<file path="src/rtl/qpu_exu_flush_arb_if.sv">
// Flush handshake bundle between the EXU flush sources, the flush arbiter and the IFU.
// The arbiter uses the slave modport; the sources/IFU side uses master.
interface qpu_exu_flush_arb_if #(
  parameter int unsigned PC_SIZE = 32,
  parameter int unsigned CNT_W   = 16
);
  logic               src0_flush_req;
  logic [PC_SIZE-1:0] src0_flush_add_op1;
  logic [PC_SIZE-1:0] src0_flush_add_op2;
  logic               src0_flush_ack;
  logic               src1_flush_req;
  logic [PC_SIZE-1:0] src1_flush_add_op1;
  logic [PC_SIZE-1:0] src1_flush_add_op2;
  logic               src1_flush_ack;
  logic               pipe_flush_req;
  logic [PC_SIZE-1:0] pipe_flush_add_op1;
  logic [PC_SIZE-1:0] pipe_flush_add_op2;
  logic               pipe_flush_ack;
  logic               flush_busy;
  logic [CNT_W-1:0]   flush_cnt;

  modport slave (
    input  src0_flush_req, src0_flush_add_op1, src0_flush_add_op2,
    input  src1_flush_req, src1_flush_add_op1, src1_flush_add_op2,
    input  pipe_flush_ack,
    output src0_flush_ack, src1_flush_ack,
    output pipe_flush_req, pipe_flush_add_op1, pipe_flush_add_op2,
    output flush_busy, flush_cnt
  );

  modport master (
    output src0_flush_req, src0_flush_add_op1, src0_flush_add_op2,
    output src1_flush_req, src1_flush_add_op1, src1_flush_add_op2,
    output pipe_flush_ack,
    input  src0_flush_ack, src1_flush_ack,
    input  pipe_flush_req, pipe_flush_add_op1, pipe_flush_add_op2,
    input  flush_busy, flush_cnt
  );
endinterface

</file>
<file path="src/rtl/qpu_exu_flush_arb.sv">
// Fixed-priority arbiter of EXU flush requests onto the single IFU flush port,
// with a programmable drain gap after each accepted flush.
module qpu_exu_flush_arb #(
  parameter int unsigned PC_SIZE   = 32,
  parameter int unsigned FLUSH_GAP = 2,
  parameter int unsigned CNT_W     = 16
) (
  input logic                clk,
  input logic                rst_n,
  qpu_exu_flush_arb_if.slave bus
);
  localparam int unsigned     GAP_W    = 4;
  localparam logic [GAP_W-1:0] GAP_LOAD = GAP_W'(FLUSH_GAP);

  typedef enum logic [1:0] {
    ST_IDLE = 2'd0,
    ST_BUSY = 2'd1,
    ST_GAP  = 2'd2
  } state_t;

  state_t             r_state,    w_state_nxt;
  logic [GAP_W-1:0]   r_gap_cnt,  w_gap_cnt_nxt;
  logic               r_grant_id, w_grant_id_nxt;
  logic [PC_SIZE-1:0] r_op1,      w_op1_nxt;
  logic [PC_SIZE-1:0] r_op2,      w_op2_nxt;
  logic               r_req,      w_req_nxt;
  logic [CNT_W-1:0]   r_cnt,      w_cnt_nxt;
  logic               w_ack;

  // State and datapath registers
  always_ff @(posedge clk or negedge rst_n) begin
    if (!rst_n) begin
      r_state    <= ST_IDLE;
      r_gap_cnt  <= '0;
      r_grant_id <= 1'b0;
      r_op1      <= '0;
      r_op2      <= '0;
      r_req      <= 1'b0;
      r_cnt      <= '0;
    end else begin
      r_state    <= w_state_nxt;
      r_gap_cnt  <= w_gap_cnt_nxt;
      r_grant_id <= w_grant_id_nxt;
      r_op1      <= w_op1_nxt;
      r_op2      <= w_op2_nxt;
      r_req      <= w_req_nxt;
      r_cnt      <= w_cnt_nxt;
    end
  end

  // Next-state: grant only from IDLE, so BUSY never gets preempted
  always_comb begin
    w_state_nxt    = r_state;
    w_gap_cnt_nxt  = r_gap_cnt;
    w_grant_id_nxt = r_grant_id;
    w_op1_nxt      = r_op1;
    w_op2_nxt      = r_op2;
    w_req_nxt      = r_req;
    w_cnt_nxt      = r_cnt;
    w_ack          = 1'b0;

    case (r_state)
      ST_IDLE: begin
        if (bus.src0_flush_req) begin
          w_grant_id_nxt = 1'b0;
          w_op1_nxt      = bus.src0_flush_add_op1;
          w_op2_nxt      = bus.src0_flush_add_op2;
          w_req_nxt      = 1'b1;
          w_state_nxt    = ST_BUSY;
        end else if (bus.src1_flush_req) begin
          w_grant_id_nxt = 1'b1;
          w_op1_nxt      = bus.src1_flush_add_op1;
          w_op2_nxt      = bus.src1_flush_add_op2;
          w_req_nxt      = 1'b1;
          w_state_nxt    = ST_BUSY;
        end
      end
      ST_BUSY: begin
        w_ack = bus.pipe_flush_ack;
        if (bus.pipe_flush_ack) begin
          w_cnt_nxt = r_cnt + CNT_W'(1);
          w_req_nxt = 1'b0;
          if (GAP_LOAD != '0) begin
            w_state_nxt   = ST_GAP;
            w_gap_cnt_nxt = GAP_LOAD;
          end else begin
            w_state_nxt   = ST_IDLE;
          end
        end
      end
      ST_GAP: begin
        w_gap_cnt_nxt = r_gap_cnt - GAP_W'(1);
        if (r_gap_cnt <= GAP_W'(1)) begin
          w_state_nxt = ST_IDLE;
        end
      end
      default: begin
        w_state_nxt = ST_IDLE;
        w_req_nxt   = 1'b0;
      end
    endcase
  end

  assign bus.src0_flush_ack     = w_ack & ~r_grant_id;
  assign bus.src1_flush_ack     = w_ack &  r_grant_id;
  assign bus.pipe_flush_req     = r_req;
  assign bus.pipe_flush_add_op1 = r_op1;
  assign bus.pipe_flush_add_op2 = r_op2;
  assign bus.flush_busy         = (r_state != ST_IDLE);
  assign bus.flush_cnt          = r_cnt;
endmodule
</file>
<file path="src/flat_wrapper.sv">
// flat-port wrapper written by rule: the top's interface ports become plain ports
module qpu_exu_flush_arb_flat 
#(
  parameter int unsigned PC_SIZE   = 32,
  parameter int unsigned FLUSH_GAP = 2,
  parameter int unsigned CNT_W     = 16
)
  (clk, rst_n, bus_src0_flush_req, bus_src0_flush_add_op1, bus_src0_flush_add_op2, bus_src1_flush_req, bus_src1_flush_add_op1, bus_src1_flush_add_op2, bus_pipe_flush_ack, bus_src0_flush_ack, bus_src1_flush_ack, bus_pipe_flush_req, bus_pipe_flush_add_op1, bus_pipe_flush_add_op2, bus_flush_busy, bus_flush_cnt);
  qpu_exu_flush_arb_if #(.PC_SIZE(PC_SIZE), .CNT_W(CNT_W)) bus_i ();
  input logic clk;
  input logic rst_n;
  input wire logic [$bits(bus_i.src0_flush_req)-1:0] bus_src0_flush_req;
  input wire logic [$bits(bus_i.src0_flush_add_op1)-1:0] bus_src0_flush_add_op1;
  input wire logic [$bits(bus_i.src0_flush_add_op2)-1:0] bus_src0_flush_add_op2;
  input wire logic [$bits(bus_i.src1_flush_req)-1:0] bus_src1_flush_req;
  input wire logic [$bits(bus_i.src1_flush_add_op1)-1:0] bus_src1_flush_add_op1;
  input wire logic [$bits(bus_i.src1_flush_add_op2)-1:0] bus_src1_flush_add_op2;
  input wire logic [$bits(bus_i.pipe_flush_ack)-1:0] bus_pipe_flush_ack;
  output wire logic [$bits(bus_i.src0_flush_ack)-1:0] bus_src0_flush_ack;
  output wire logic [$bits(bus_i.src1_flush_ack)-1:0] bus_src1_flush_ack;
  output wire logic [$bits(bus_i.pipe_flush_req)-1:0] bus_pipe_flush_req;
  output wire logic [$bits(bus_i.pipe_flush_add_op1)-1:0] bus_pipe_flush_add_op1;
  output wire logic [$bits(bus_i.pipe_flush_add_op2)-1:0] bus_pipe_flush_add_op2;
  output wire logic [$bits(bus_i.flush_busy)-1:0] bus_flush_busy;
  output wire logic [$bits(bus_i.flush_cnt)-1:0] bus_flush_cnt;
  assign bus_i.src0_flush_req = bus_src0_flush_req;
  assign bus_i.src0_flush_add_op1 = bus_src0_flush_add_op1;
  assign bus_i.src0_flush_add_op2 = bus_src0_flush_add_op2;
  assign bus_i.src1_flush_req = bus_src1_flush_req;
  assign bus_i.src1_flush_add_op1 = bus_src1_flush_add_op1;
  assign bus_i.src1_flush_add_op2 = bus_src1_flush_add_op2;
  assign bus_i.pipe_flush_ack = bus_pipe_flush_ack;
  assign bus_src0_flush_ack = bus_i.src0_flush_ack;
  assign bus_src1_flush_ack = bus_i.src1_flush_ack;
  assign bus_pipe_flush_req = bus_i.pipe_flush_req;
  assign bus_pipe_flush_add_op1 = bus_i.pipe_flush_add_op1;
  assign bus_pipe_flush_add_op2 = bus_i.pipe_flush_add_op2;
  assign bus_flush_busy = bus_i.flush_busy;
  assign bus_flush_cnt = bus_i.flush_cnt;
  qpu_exu_flush_arb #(.PC_SIZE(PC_SIZE), .FLUSH_GAP(FLUSH_GAP), .CNT_W(CNT_W)) u_core (.clk(clk), .rst_n(rst_n), .bus(bus_i));
endmodule
</file>
<file path="config.mk">
export PLATFORM = ihp-sg13g2
export DESIGN_NAME = qpu_exu_flush_arb_flat
export DESIGN_NICKNAME = d
export VERILOG_FILES = /design/src/rtl/qpu_exu_flush_arb_if.sv /design/src/rtl/qpu_exu_flush_arb.sv /design/src/flat_wrapper.sv
export SDC_FILE = /design/constraint.sdc
export NUM_CORES = 1
export LEC_CHECK = 0
export ABC_AREA = 1
export BUFFER_PORTS_ARGS = -buffer_cell sg13g2_buf_1
export CAP_MARGIN = 25
export CORE_MARGIN = 25
export CORE_UTILIZATION = 45
export DETAILED_ROUTE_END_ITERATION = 7
export HOLD_SLACK_MARGIN = 0.03
export PLACE_DENSITY = 0.84
export SLEW_MARGIN = 40
export SYNTH_ARGS = -nofsm -noshare
export SYNTH_HDL_FRONTEND = slang
export SYNTH_SLANG_ARGS = --single-unit
</file>
<file path="constraint.sdc">
create_clock -name clk -period 3.8 [get_ports clk]
set_input_delay 0.19 -clock clk [delete_from_list [all_inputs] [get_ports clk]]
set_output_delay 0.19 -clock clk [all_outputs]
set_load 0.1 [all_outputs]
</file>
==> results.rst, run 1 <==
.. list-table::
   :header-rows: 1

   * - Metric
     - Value
   * - Result of the run
     - complete, but fails checks
   * - Failing checks
     - fanout limit
   * - Via count of the first global-routing pass
     - 3952
   * - Part of the cycle the worst path needs
     - 45.2%
   * - Bufs and invs on worst path
     - 6
   * - Portion of total power attributed to the clock network
     - about an eighth
   * - Final core utilization
     - between 60% and 70%
   * - Clock Skew
     - 0.00535 ns
   * - TritonCTS buffer count
     - 17
   * - Instance area at placement
     - slightly above 9000 um^2
   * - Sequential fraction of the synthesis area
     - 58.0%
   * - Post-Synthesis Mean Instance Area
     - between 15 and 20 um^2
   * - Cell occurring most often along the worst timing path
     - buf_1
   * - Clk buf depth
     - 2
   * - Tapcell Cnt
     - 0
   * - Arrival time at the worst endpoint
     - 1.92 ns
   * - Peak supply drop
     - roughly 8.4 mV
   * - Die Span Y
     - 179 um
   * - Critical path startpoint category
     - primary input
   * - Cell count of the worst hold path
     - 3
   * - Post-synthesis register bit count
     - slightly below 90
   * - Cell area after technology mapping
     - 7440 um^2
   * - Max-Slew Margin vs Limit
     - slightly above 80%
   * - Number of library cell types mapped by synthesis
     - 17
   * - Crit Path Max Fanout
     - 8
   * - Combinational share of power
     - 45.8%
   * - Clock edge transition at the registers on the reported setup and hold paths
     - 0.03 ns
   * - MaxCap Viol Count
     - 0
   * - Count of nets left with antenna violations after detail routing
     - 0
   * - Portion of synthesized cell area occupied by the leading cell type
     - 58.0%
   * - Final hold viol count
     - 0
   * - Synth Warn #
     - 1
   * - Starting Density
     - 46.7%
   * - Global-route usage over all layers
     - between 8 and 9%
   * - Total negative slack for setup checks
     - 0 ns
   * - Antenna violations before repair
     - 0
   * - Reg2Reg Depth
     - 10
   * - Antenna diode count
     - 0
   * - Switching Power
     - 2.14 mW
   * - GRT overflow
     - 0
   * - DRC marker count from the first detailed-route iteration
     - 150
   * - Global placement routability congestion
     - between 0.6 and 0.7
   * - Total Die Area
     - 31900 um^2
   * - Endpoints failing setup
     - 0
   * - Max-slew violation total from the final report
     - 0
   * - Maximum number of pins on one net before global-route repair
     - 17
   * - Ports placed on the boundary
     - 217
   * - Syn Inst Count
     - ~450
   * - Post-synthesis cell type with the largest combined area
     - dfrbpq_1
   * - Total core area
     - 15900 um^2
   * - Synthesized Nets
     - 587
   * - Power per cell area
     - 482 nW/um^2
   * - First-pass GRT wire length
     - 28.2 mm
   * - Tightest hold margin
     - between 0.07 and 0.08 ns
   * - Proportion of layout cells with a drive suffix above 1
     - 3.05%
   * - Pins over their fanout limit
     - 1
   * - Insertion delay to the later sink of the worst-skew pair
     - 0.33 ns
   * - DPL Wire Length
     - 16.7 mm
   * - Area Overhead vs Synth
     - 29.7%
   * - Buffers on Ports
     - between 200 and 250
   * - Part of the total power dissipated in sequential elements
     - 42.2%
   * - Post_cts resized
     - 0
   * - Critical path capture point type
     - flip-flop
   * - Critical path data required time
     - 4.00 ns
   * - Total instance count after detailed placement
     - 696
   * - Slowest Stage Delay on Critical Path
     - 0.36 ns
   * - Level count of the clock H-tree
     - 4
   * - Cell leakage power
     - 450 nW
   * - Total via count after detailed routing
     - 3910
   * - NumNets Final
     - between 800 and 900
   * - Sinks on the clock net
     - 88
   * - Avg Vias per Cell
     - 5.42
   * - X dimension of the die
     - 179 um
   * - Instance count on the critical path
     - 10
   * - Largest cells by area after synthesis
     - dfrbpq_1 58%, o21ai_1 17%, nand2b_1 8.2%
   * - Least-Margin Pin Slew
     - 0.465 ns
   * - RSZ-0062 raised after global routing
     - no
   * - Non-filler instance count after layout
     - about 720
   * - Master cell of the clock root buffer
     - buf_4
   * - Number of rows created at floorplan
     - 33
   * - # fillers
     - 840
   * - Switching portion of total power
     - 46.2%
   * - TritonRoute pass-1 iters
     - 4
   * - Cell internal pwr
     - 2.50 mW
   * - Category of the most critical setup path
     - in2reg
   * - DR WL/cell
     - 27.0 um
   * - Cell Chain, Critical Path
     - dlygate4sd3_1 -> buf_1 -> nor3_1 -> nor3_1 -> nand2_1 -> buf_1 -> buf_1 -> buf_1 -> buf_1 -> o21ai_1
   * - Final std cell area, no fill
     - between 9000 and 10000 um^2
   * - Slowest cell on the critical path
     - dlygate4sd3_1
   * - Number of DRC violations after detailed routing
     - 0
   * - Achievable Freq
     - 0.582 GHz
   * - Routed wire length
     - 19.5 mm
   * - Worst min-delay path class
     - in2reg
   * - Tmin final
     - between 1.5 and 2 ns
   * - Top Family by Delay on Critical Path
     - buffers and inverters
   * - Clock tree from TritonCTS
     - built
worst paths after layout:
path / to / slack, ns / startpoint
setup reg to reg: u_core.bus.pipe_flush_add_op2[18] / 2.08 / u_core.r_state[1]
hold reg to reg: u_core.bus.flush_cnt[15] / 0.28 / u_core.bus.flush_cnt[15]
hold / removal: u_core.bus.pipe_flush_add_op1[20] / 0.08 / bus_src0_flush_add_op1[20]
max in group asynchronous: u_core.bus.pipe_flush_add_op1[25] / 2.68 / rst_n
setup / recovery: u_core.bus.pipe_flush_add_op2[18] / 2.08 / bus_src0_flush_req
min in group asynchronous: u_core.bus.pipe_flush_add_op1[6] / 0.13 / rst_n
worst reg2reg max path: stages, from the launching register on:
cell and delay [ns]:
dfrbpq_1 0.21, nor2_1 0.07, inv_1 0.05, nor3_1 0.04, nor3_1 0.16, nand2_1 0.26
buf_1 0.19, buf_1 0.17, buf_1 0.15, buf_1 0.16, o21ai_1 0.12
per-layer routing:
metal	vias to the layer above	wire length (um)	part of all wire, %	GRT usage, %
Metal3	59	8850	45	13.1
Metal2	1753	10300	53	20.3
Metal1	2098	-	-	-
Metal5	-	0	0	0
Metal4	0	307	1.6	0
power by group through the flow:
stage                     Combinational [mW]  Clock (mW)  Sequential, mW
after global placement                  2.10           0            1.96
after global routing                    2.24       0.603            2.00
after detailed placement                2.14           0            1.97
final                                   2.13       0.555            1.96
after CTS                               2.14       0.567            1.96
after floorplan                        0.484           0            3.17
area by class of cell:
cell class,count,area (um^2),area share [%]
sequential,88,4310,44.7
multi-input combinational,319,2810,29.2
timing repair buffer,272,1980,20.6
clock buffer,17,392,4.06
inverter,18,103,1.07
clock inverter,8,43.5,0.451
registers in the layout, indices dropped and copies added (netlist names):
signal	flops
u_core.bus.pipe_flush_req	1
u_core.bus.pipe_flush_add_op2	32
u_core.r_gap_cnt	4
u_core.bus.pipe_flush_add_op1	32
u_core.r_grant_id	1
u_core.r_state	2
u_core.bus.flush_cnt	16
through the flow:
step           power [mW]  setup slack (ns)
5_1_grt              4.84              1.90
6_report             4.64              2.08
4_1_cts              4.67              2.10
3_3_place_gp         4.06              2.27
2_1_floorplan        3.66              2.10
3_5_place_dp         4.11              2.11
kinds of logic (layout without fill, tap and decap cells):
family	after synthesis	after routing	share of synthesized area (%)
AND/OR/NAND/NOR	168	168	18.7
XOR/XNOR	9	9	1.76
AO/OA/AOI/OAI	142	142	17.3
flip-flops	88	88	58.0
buffers and inverters	47	315	4.22
Yosys cell counts:
library cell and count:
nor3_1 4, nor2b_1 6, nand2_2 1, buf_1 29
nand2_1 73, o21ai_1 137, dfrbpq_1 88, nor2_2 1
xnor2_1 5, nor2_1 9, nand3_1 5, inv_1 17
inv_4 1, a21oi_1 5, xor2_1 4, nand2b_1 67
nor3_2 2
cell usage in the layout, fill, tap and decap left out, drive strengths merged:
cell type    netlist  layout
nand2             74      74
dlygate4sd3        0       1
a21oi              5       5
inv               18      26
nand3              5       5
nor2              10      10
nor3               6       6
nand2b            67      67
dfrbpq            88      88
xor2               4       4
o21ai            137     137
nor2b              6       6
xnor2              5       5
buf               29     288
timing repair:
action | 4_1_cts | 5_1_grt
setup buffers | 0 | 0
hold endpoints to repair | 1 | 0
endpoints found under the setup margin | 0 | 0
hold buffers | 1 | 0
No activity file was read; power rests on OpenSTA's default activity.
==> run 2: changes to the inputs <==
CORE_UTILIZATION = 43   (was 45)
clock period = 1.5 ns   (was 3.8 ns; I/O delays follow)
==> run 2 against run 1 <==
The run still ends with fanout limit unresolved. Register-to-register slack worse by 1.9 ns. Critical path depth is 2 lower. Total power grew to 2.6 times the previous value. First-iteration DRC count grew to 3.1 times the previous value. Final area is 23% higher. Die area is 3.3% higher. Wire length is 27% higher. Utilization is 10 points higher. Highest routed layer unchanged.
==> results.rst, run 2 (synthesis gave the netlist of run 1 again) <==
.. list-table::
   :header-rows: 1

   * - Metric
     - Value
   * - DRC marker count from the first detailed-route iteration
     - 461 (+210%)
   * - Critical path startpoint category
     - primary input
   * - Total core area
     - 16800 um^2 (+5.7%)
   * - Cell leakage power
     - 423 nW (-5.9%)
   * - Antenna violations before repair
     - 0 (unchanged)
   * - Combinational share of power
     - 47.2% (+1.4 points)
   * - Critical path data required time
     - 1.70 ns (-2.30 ns)
   * - Leading cell types in the layout, fill and taps excluded
     - 274 x buf_1, 137 x o21ai_1, 124 x dlygate4sd3_1
   * - Max-Slew Margin vs Limit
     - 81.8% (+0.39 points)
   * - DR WL/cell
     - 28.5 um (+5.8%)
   * - Starting Density
     - 44.2% (-2.5 points)
   * - Global placement routability congestion
     - 0.614 (+0.49%)
   * - Peak supply drop
     - 19.8 mV (+130%)
   * - WL Metal2
     - 13.3 mm (+29%)
   * - Non-filler instance count after layout
     - 864 (+20%)
   * - Avg Vias per Cell
     - 5.61 (+3.5%)
   * - Achievable Freq
     - 0.704 GHz
   * - Switching Power
     - 5.60 mW (+160%)
   * - Critical path capture point type
     - flip-flop
   * - Final hold viol count
     - 0 (unchanged)
   * - Result of the run
     - complete, but fails checks
   * - Portion of total power attributed to the clock network
     - 12.1% (+0.2 points)
   * - GRT overflow
     - 0 (unchanged)
   * - Least-Margin Pin Slew
     - 0.455 ns (-0.00974 ns)
   * - Level count of the clock H-tree
     - 4 (unchanged)
   * - Power per cell area
     - 1030 nW/um^2 (+110%)
   * - Die Span Y
     - 182 um (+1.7%)
   * - Switching portion of total power
     - 45.6% (-0.56 points)
   * - Endpoints failing setup
     - 0 (unchanged)
   * - NumNets Final
     - 984 (+16%)
   * - Metal4 layer wire length in the routed design
     - 1.86 mm (+510%)
   * - Total negative slack for setup checks
     - 0 ns (unchanged)
   * - Failing checks
     - fanout limit
   * - Tapcell Cnt
     - 0 (unchanged)
   * - Total via count after detailed routing
     - 4844 (+24%)
   * - Category of the most critical setup path
     - in2reg
   * - Tmin final
     - between 1 and 1.5 ns
   * - Max-slew violation total from the final report
     - 0 (unchanged)
   * - Master cell of the clock root buffer
     - buf_4
   * - Amount of wire on Metal3 after detailed routing
     - 9.49 mm (+7.2%)
   * - Proportion of layout cells with a drive suffix above 1
     - 5.21% (+2.2 points)
   * - Part of the cycle the worst path needs
     - 94.7%
   * - Part of the total power dissipated in sequential elements
     - 40.7% (-1.5 points)
   * - # fillers
     - 713 (-15%)
   * - Count of nets left with antenna violations after detail routing
     - 0 (unchanged)
   * - Ports placed on the boundary
     - 217 (unchanged)
   * - Clock tree from TritonCTS
     - built
   * - Sinks on the clock net
     - 88 (unchanged)
   * - Pins over their fanout limit
     - 1 (unchanged)
   * - Insertion delay to the later sink of the worst-skew pair
     - 0.33 ns (about the same)
   * - Clock Skew
     - 0.00267 ns (-0.00267 ns)
   * - Routed wire length
     - 24.6 mm (+27%)
   * - First-pass GRT wire length
     - 36.4 mm (+29%)
   * - Number of DRC violations after detailed routing
     - 0 (unchanged)
   * - Final core utilization
     - 70.6% (+10 points)
   * - Via count of the first global-routing pass
     - 4719 (+19%)
   * - Area Overhead vs Synth
     - 59.9%
   * - Arrival time at the worst endpoint
     - 1.62 ns (-0.30 ns)
   * - Antenna diode count
     - 0 (unchanged)
   * - MaxCap Viol Count
     - 0 (unchanged)
   * - DPL Wire Length
     - 17.2 mm (+2.9%)
   * - Clock edge transition at the registers on the reported setup and hold paths
     - 0.03 ns (about the same)
   * - X dimension of the die
     - 182 um (+1.7%)
   * - Global-route usage over all layers
     - 9.96% (+1.8 points)
   * - TritonCTS buffer count
     - 17 (unchanged)
   * - Total instance count after detailed placement
     - 708 (+1.7%)
   * - Cell internal pwr
     - 6.68 mW (+170%)
   * - Clk buf depth
     - 2 (unchanged)
   * - Commonest non-fill, non-tap cell in the layout
     - buf_1
   * - TritonRoute pass-1 iters
     - 4 (unchanged)
   * - Total Die Area
     - 32900 um^2 (+3.3%)
   * - Setup fix buffers added after clock tree synthesis
     - 0 (unchanged)
   * - Number of rows created at floorplan
     - 34 (+3.0%)
   * - Worst min-delay path class
     - in2reg
   * - Crit Path Max Fanout
     - 8 (unchanged)
   * - Buffers on Ports
     - 216 (unchanged)
   * - Maximum number of pins on one net before global-route repair
     - 17 (unchanged)
-- run 2: changes by cell type in the layout (fill, tap and decap cells not counted), sizes merged --
cell         change
dlygate4sd3    +123
buf             +19
-- run 2: path summary, 6_finish.rpt --
path | startpoint | to | slack (ns) | depth (start not counted)
setup / recovery | bus_src0_flush_req | u_core.bus.pipe_flush_add_op2[3] | 0.08 | 8
hold / removal | bus_src1_flush_add_op2[14] | u_core.bus.pipe_flush_add_op2[14] | 0.04 | 4
setup reg to reg | u_core.bus.flush_cnt[1] | u_core.bus.flush_cnt[15] | 0.15 | 8
hold reg to reg | u_core.bus.pipe_flush_add_op1[13] | u_core.bus.pipe_flush_add_op1[13] | 0.29 | 2
max in group asynchronous | rst_n | u_core.bus.flush_cnt[14] | 0.94 | 3
min in group asynchronous | rst_n | u_core.bus.pipe_flush_add_op1[26] | 0.15 | 1
-- run 2: cell type report --
| class | count | area, um^2 | area share (%) |
|---|---|---|---|
| Multi-Input combinational cell | 319 | 2810 | 23.6 |
| Inverter | 18 | 105 | 0.885 |
| Sequential cell | 88 | 4320 | 36.3 |
| Timing Repair Buffer | 407 | 4170 | 35.0 |
| Clock buffer | 24 | 443 | 3.72 |
| Clock inverter | 8 | 43.5 | 0.366 |
-- run 2: repair_timing --
action | in CTS | in global routing
setup endpoints to repair | 0 | 24
gates resized for setup | 0 | 4
hold endpoints to repair | 66 | 0
hold buffers | 124 | 0
-- run 2: metrics by stage --
stage               instance area, um^2  power (mW)  hold WS, ns  setup WS, ns
floorplan                          7450        9.28        0.157       -0.0286
detailed placement                 9370        10.5        0.281         0.164
finish                            11900        12.3       0.0414        0.0789
CTS                               11900        12.3       0.0316        0.0338
global placement                   9370        10.4        0.270         0.219
global route                      11900        12.8       0.0313     -0.000949
-- run 2: layer usage --
metal | global-route usage (%) | share of wire, %
Metal2 | 27.4 | 54
Metal5 | 0 | 0
Metal4 | 0.688 | 7.5
Metal3 | 13.5 | 39
-- run 2: power by group through the flow --
| stage | combinational (mW) | clock, mW | sequential, mW |
|---|---|---|---|
| 5_1_grt | 6.13 | 1.60 | 5.08 |
| 3_3_place_gp | 5.40 | 0 | 4.97 |
| 3_5_place_dp | 5.53 | 0 | 5.01 |
| 2_1_floorplan | 1.22 | 0 | 8.05 |
| 6_report | 5.80 | 1.48 | 5.00 |
| 4_1_cts | 5.76 | 1.50 | 4.99 |
-- run 2: critical path, stage by stage --
cell,delay (ns)
dlygate4sd3_1,0.37
buf_1,0.11
inv_2,0.09
buf_1,0.17
buf_1,0.21
o21ai_1,0.11
dlygate4sd3_1,0.39
o21ai_1,0.09
==> run 3: changes to the inputs <==
CELL_PAD_IN_SITES_DETAIL_PLACEMENT = 1   (was not set)
CELL_PAD_IN_SITES_GLOBAL_PLACEMENT = 2   (was not set)
CORE_UTILIZATION = 26   (was 43)
==> run 3 against run 2 <==
The flow still finishes with violations (fanout limit). Wire length rose by 3.8%. Sequential share of layout area rose by 0.78 points. Sequential power barely moved. Die area rose by 46%. Clock-buffer cell count did not move. Final cell count fell by 4.2%. Worst hold slack improved by 0.0045 ns. Final area fell by 2.1%. Largest power group unchanged.
==> results.rst, run 3 (synthesis gave the netlist of run 1 again) <==
.. list-table::
   :header-rows: 1

   * - Metric
     - Value
   * - X dimension of the die
     - 219 um (+21%)
   * - Number of rows created at floorplan
     - 44 (+29%)
   * - Insertion delay to the later sink of the worst-skew pair
     - 0.31 ns (-0.02 ns)
   * - Non-filler instance count after layout
     - 828 (-4.2%)
   * - Routed wire length
     - 25.6 mm (+3.8%)
   * - Slowest Stage Delay on Critical Path
     - 0.41 ns (+0.02 ns)
   * - Result of the run
     - complete, but fails checks
   * - Startpoint of the worst-slack reg-to-reg timing path
     - u_core.bus.flush_cnt[1]
   * - First-pass GRT wire length
     - 36.3 mm (-0.18%)
   * - Cell Chain, Critical Path
     - dlygate4sd3_1 -> buf_1 -> inv_1 -> buf_8 -> buf_1 -> buf_1 -> nand2b_1 -> o21ai_1 -> dlygate4sd3_1 -> o21ai_1
   * - TritonRoute pass-1 iters
     - 6 (+2)
   * - Power per cell area
     - 1130 nW/um^2 (+9.5%)
   * - DRC marker count from the first detailed-route iteration
     - 204 (-56%)
   * - Total instance count after detailed placement
     - 707 (-0.14%)
   * - GRT overflow
     - 0 (unchanged)
   * - Proportion of layout cells with a drive suffix above 1
     - 6.52% (+1.3 points)
   * - Avg Vias per Cell
     - 5.38 (-4.1%)
   * - Die Span Y
     - 219 um (+21%)
   * - Max-slew violation total from the final report
     - 0 (unchanged)
   * - Peak supply drop
     - 11.1 mV (-44%)
   * - Ports placed on the boundary
     - 217 (unchanged)
   * - Clk buf depth
     - 2 (unchanged)
   * - Via count of the first global-routing pass
     - 4653 (-1.4%)
   * - Clock edge transition at the registers on the reported setup and hold paths
     - 0.03 ns (about the same)
   * - Clock tree from TritonCTS
     - built
   * - Hold worst-path end
     - u_core.bus.pipe_flush_add_op2[29]
   * - DR WL/cell
     - 30.9 um (+8.3%)
   * - Critical path capture point type
     - flip-flop
   * - Arrival time at the worst endpoint
     - 1.65 ns (+0.03 ns)
   * - Level count of the clock H-tree
     - 4 (unchanged)
   * - Area Overhead vs Synth
     - 56.5%
   * - Antenna diode count
     - 0 (unchanged)
   * - MaxCap Viol Count
     - 0 (unchanged)
   * - Final hold viol count
     - 0 (unchanged)
   * - Max-Slew Margin vs Limit
     - 81.3% (-0.53 points)
   * - Worst min-delay path class
     - in2reg
   * - Starting Density
     - 26.5% (-18 points)
   * - Cell leakage power
     - 1030 nW (+140%)
   * - Endpoints failing setup
     - 0 (unchanged)
   * - Category of the most critical setup path
     - in2reg
   * - TritonCTS buffer count
     - 17 (unchanged)
   * - R2R setup slack
     - 0.15 ns (about the same)
   * - Tapcell Cnt
     - 0 (unchanged)
   * - Least-Margin Pin Slew
     - 0.469 ns (+0.0133 ns)
   * - Critical path startpoint category
     - primary input
   * - Amount of wire on Metal3 after detailed routing
     - 10.8 mm (+14%)
   * - Critical path data required time
     - 1.69 ns (about the same)
   * - Crit Path Max Fanout
     - 8 (unchanged)
   * - Total core area
     - 28000 um^2 (+66%)
   * - Final core utilization
     - 41.5% (-29 points)
   * - Commonest non-fill, non-tap cell in the layout
     - buf_1
   * - Number of DRC violations after detailed routing
     - 0 (unchanged)
   * - Total Die Area
     - 48000 um^2 (+46%)
   * - Total via count after detailed routing
     - 4454 (-8.1%)
   * - Count of nets left with antenna violations after detail routing
     - 0 (unchanged)
   * - RSZ-0062 raised after global routing
     - no
   * - Cell count of the worst hold path
     - 4 (unchanged)
   * - Global-route usage over all layers
     - 6.86% (-3.1 points)
   * - Reg2Reg Depth
     - 8 (unchanged)
   * - Tmin final
     - 1.46 ns (+0.0412 ns)
   * - Clock Skew
     - 0.0161 ns (+0.0135 ns)
   * - DPL Wire Length
     - 19.5 mm (+13%)
   * - WL Metal2
     - 14.4 mm (+8.1%)
   * - Slowest cell on the critical path
     - dlygate4sd3_1
   * - Source of the worst hold timing path
     - bus_src1_flush_add_op2[29]
   * - Failing checks
     - fanout limit
   * - Pins over their fanout limit
     - 1 (unchanged)
   * - Antenna violations before repair
     - 0 (unchanged)
   * - Achievable Freq
     - 0.684 GHz (-2.8%)
   * - Maximum number of pins on one net before global-route repair
     - 17 (unchanged)
   * - Leading cell types in the layout, fill and taps excluded
     - 265 x buf_1, 137 x o21ai_1, 87 x dlygate4sd3_1
   * - Sinks on the clock net
     - 88 (unchanged)
   * - Buffers on Ports
     - 216 (unchanged)
   * - Part of the cycle the worst path needs
     - 97.5% (+2.7 points)
   * - NumNets Final
     - 948 (-3.7%)
   * - Metal4 layer wire length in the routed design
     - 386 um (-79%)
   * - Crit Reg-Reg Endpoint
     - u_core.bus.flush_cnt[15]
   * - Global placement routability congestion
     - 0.610 (-0.72%)
   * - Master cell of the clock root buffer
     - buf_8
   * - Cell occurring most often along the worst timing path
     - buf_1
## run 3: timing repair
item                                    4_1_cts  5_1_grt
setup buffers                                 0        2
hold buffers                                 78        9
resized for setup                             0       13
endpoints found under the setup margin        0       24
endpoints found under the hold margin        58        8
## run 3: worst max-delay path by stage
stage / start / to / slack [ns] / cells past startpoint
floorplan: u_core.bus.flush_cnt[1] / u_core.bus.flush_cnt[15] / -0.03 / 8
global placement: u_core.bus.flush_cnt[1] / u_core.bus.flush_cnt[15] / 0.19 / 8
detailed placement: u_core.bus.flush_cnt[1] / u_core.bus.flush_cnt[15] / 0.09 / 8
CTS: bus_src0_flush_req / u_core.bus.pipe_flush_add_op1[20] / 0.07 / 9
global route: bus_src0_flush_req / u_core.bus.pipe_flush_add_op2[25] / 0.003 / 9
finish: bus_src0_flush_req / u_core.bus.pipe_flush_add_op1[22] / 0.04 / 10
## run 3: worst max-delay path, delay by kind of cell
family | cells | cell delay, ns
buffers and inverters | 7 | 1.38
AND/OR/NAND/NOR | 1 | 0.08
AO/OA/AOI/OAI | 2 | 0.12
## run 3: final cells by class
cell class | count | area [um^2]
clock buffer | 24 | 800
timing repair buffer | 371 | 3560
fill | 1992 | 16400
multi-input combinational | 319 | 2810
inverter | 18 | 103
sequential | 88 | 4320
clock inverter | 8 | 43.5
## run 3: where the power goes
part	internal (mW)	switching (mW)	total (mW)
clock network	1.67	0.762	2.43
registers	4.64	0.354	4.99
logic	1.11	4.63	5.74
## run 3: layer usage
layer / global-route usage [%] / vias up / part of all wire (%)
Metal5: 0 / - / 0
Metal3: 10.5 / 59 / 42
Metal2: 17.7 / 2080 / 56
Metal4: 0 / 0 / 1.5
Metal1: - / 2315 / -
## run 3: metrics by stage
stage               TNS (ns)  instance area [um^2]  power, mW  setup slack [ns]  hold WS [ns]
global route               0                 11600       13.8           0.00288        0.0342
global placement           0                  9340       10.5             0.187         0.276
detailed placement         0                  9340       10.6            0.0865         0.280
finish                     0                 11600       13.2            0.0378        0.0459
CTS                        0                 11500       13.2            0.0674        0.0301
floorplan            -0.0286                  7450       9.28           -0.0286         0.157
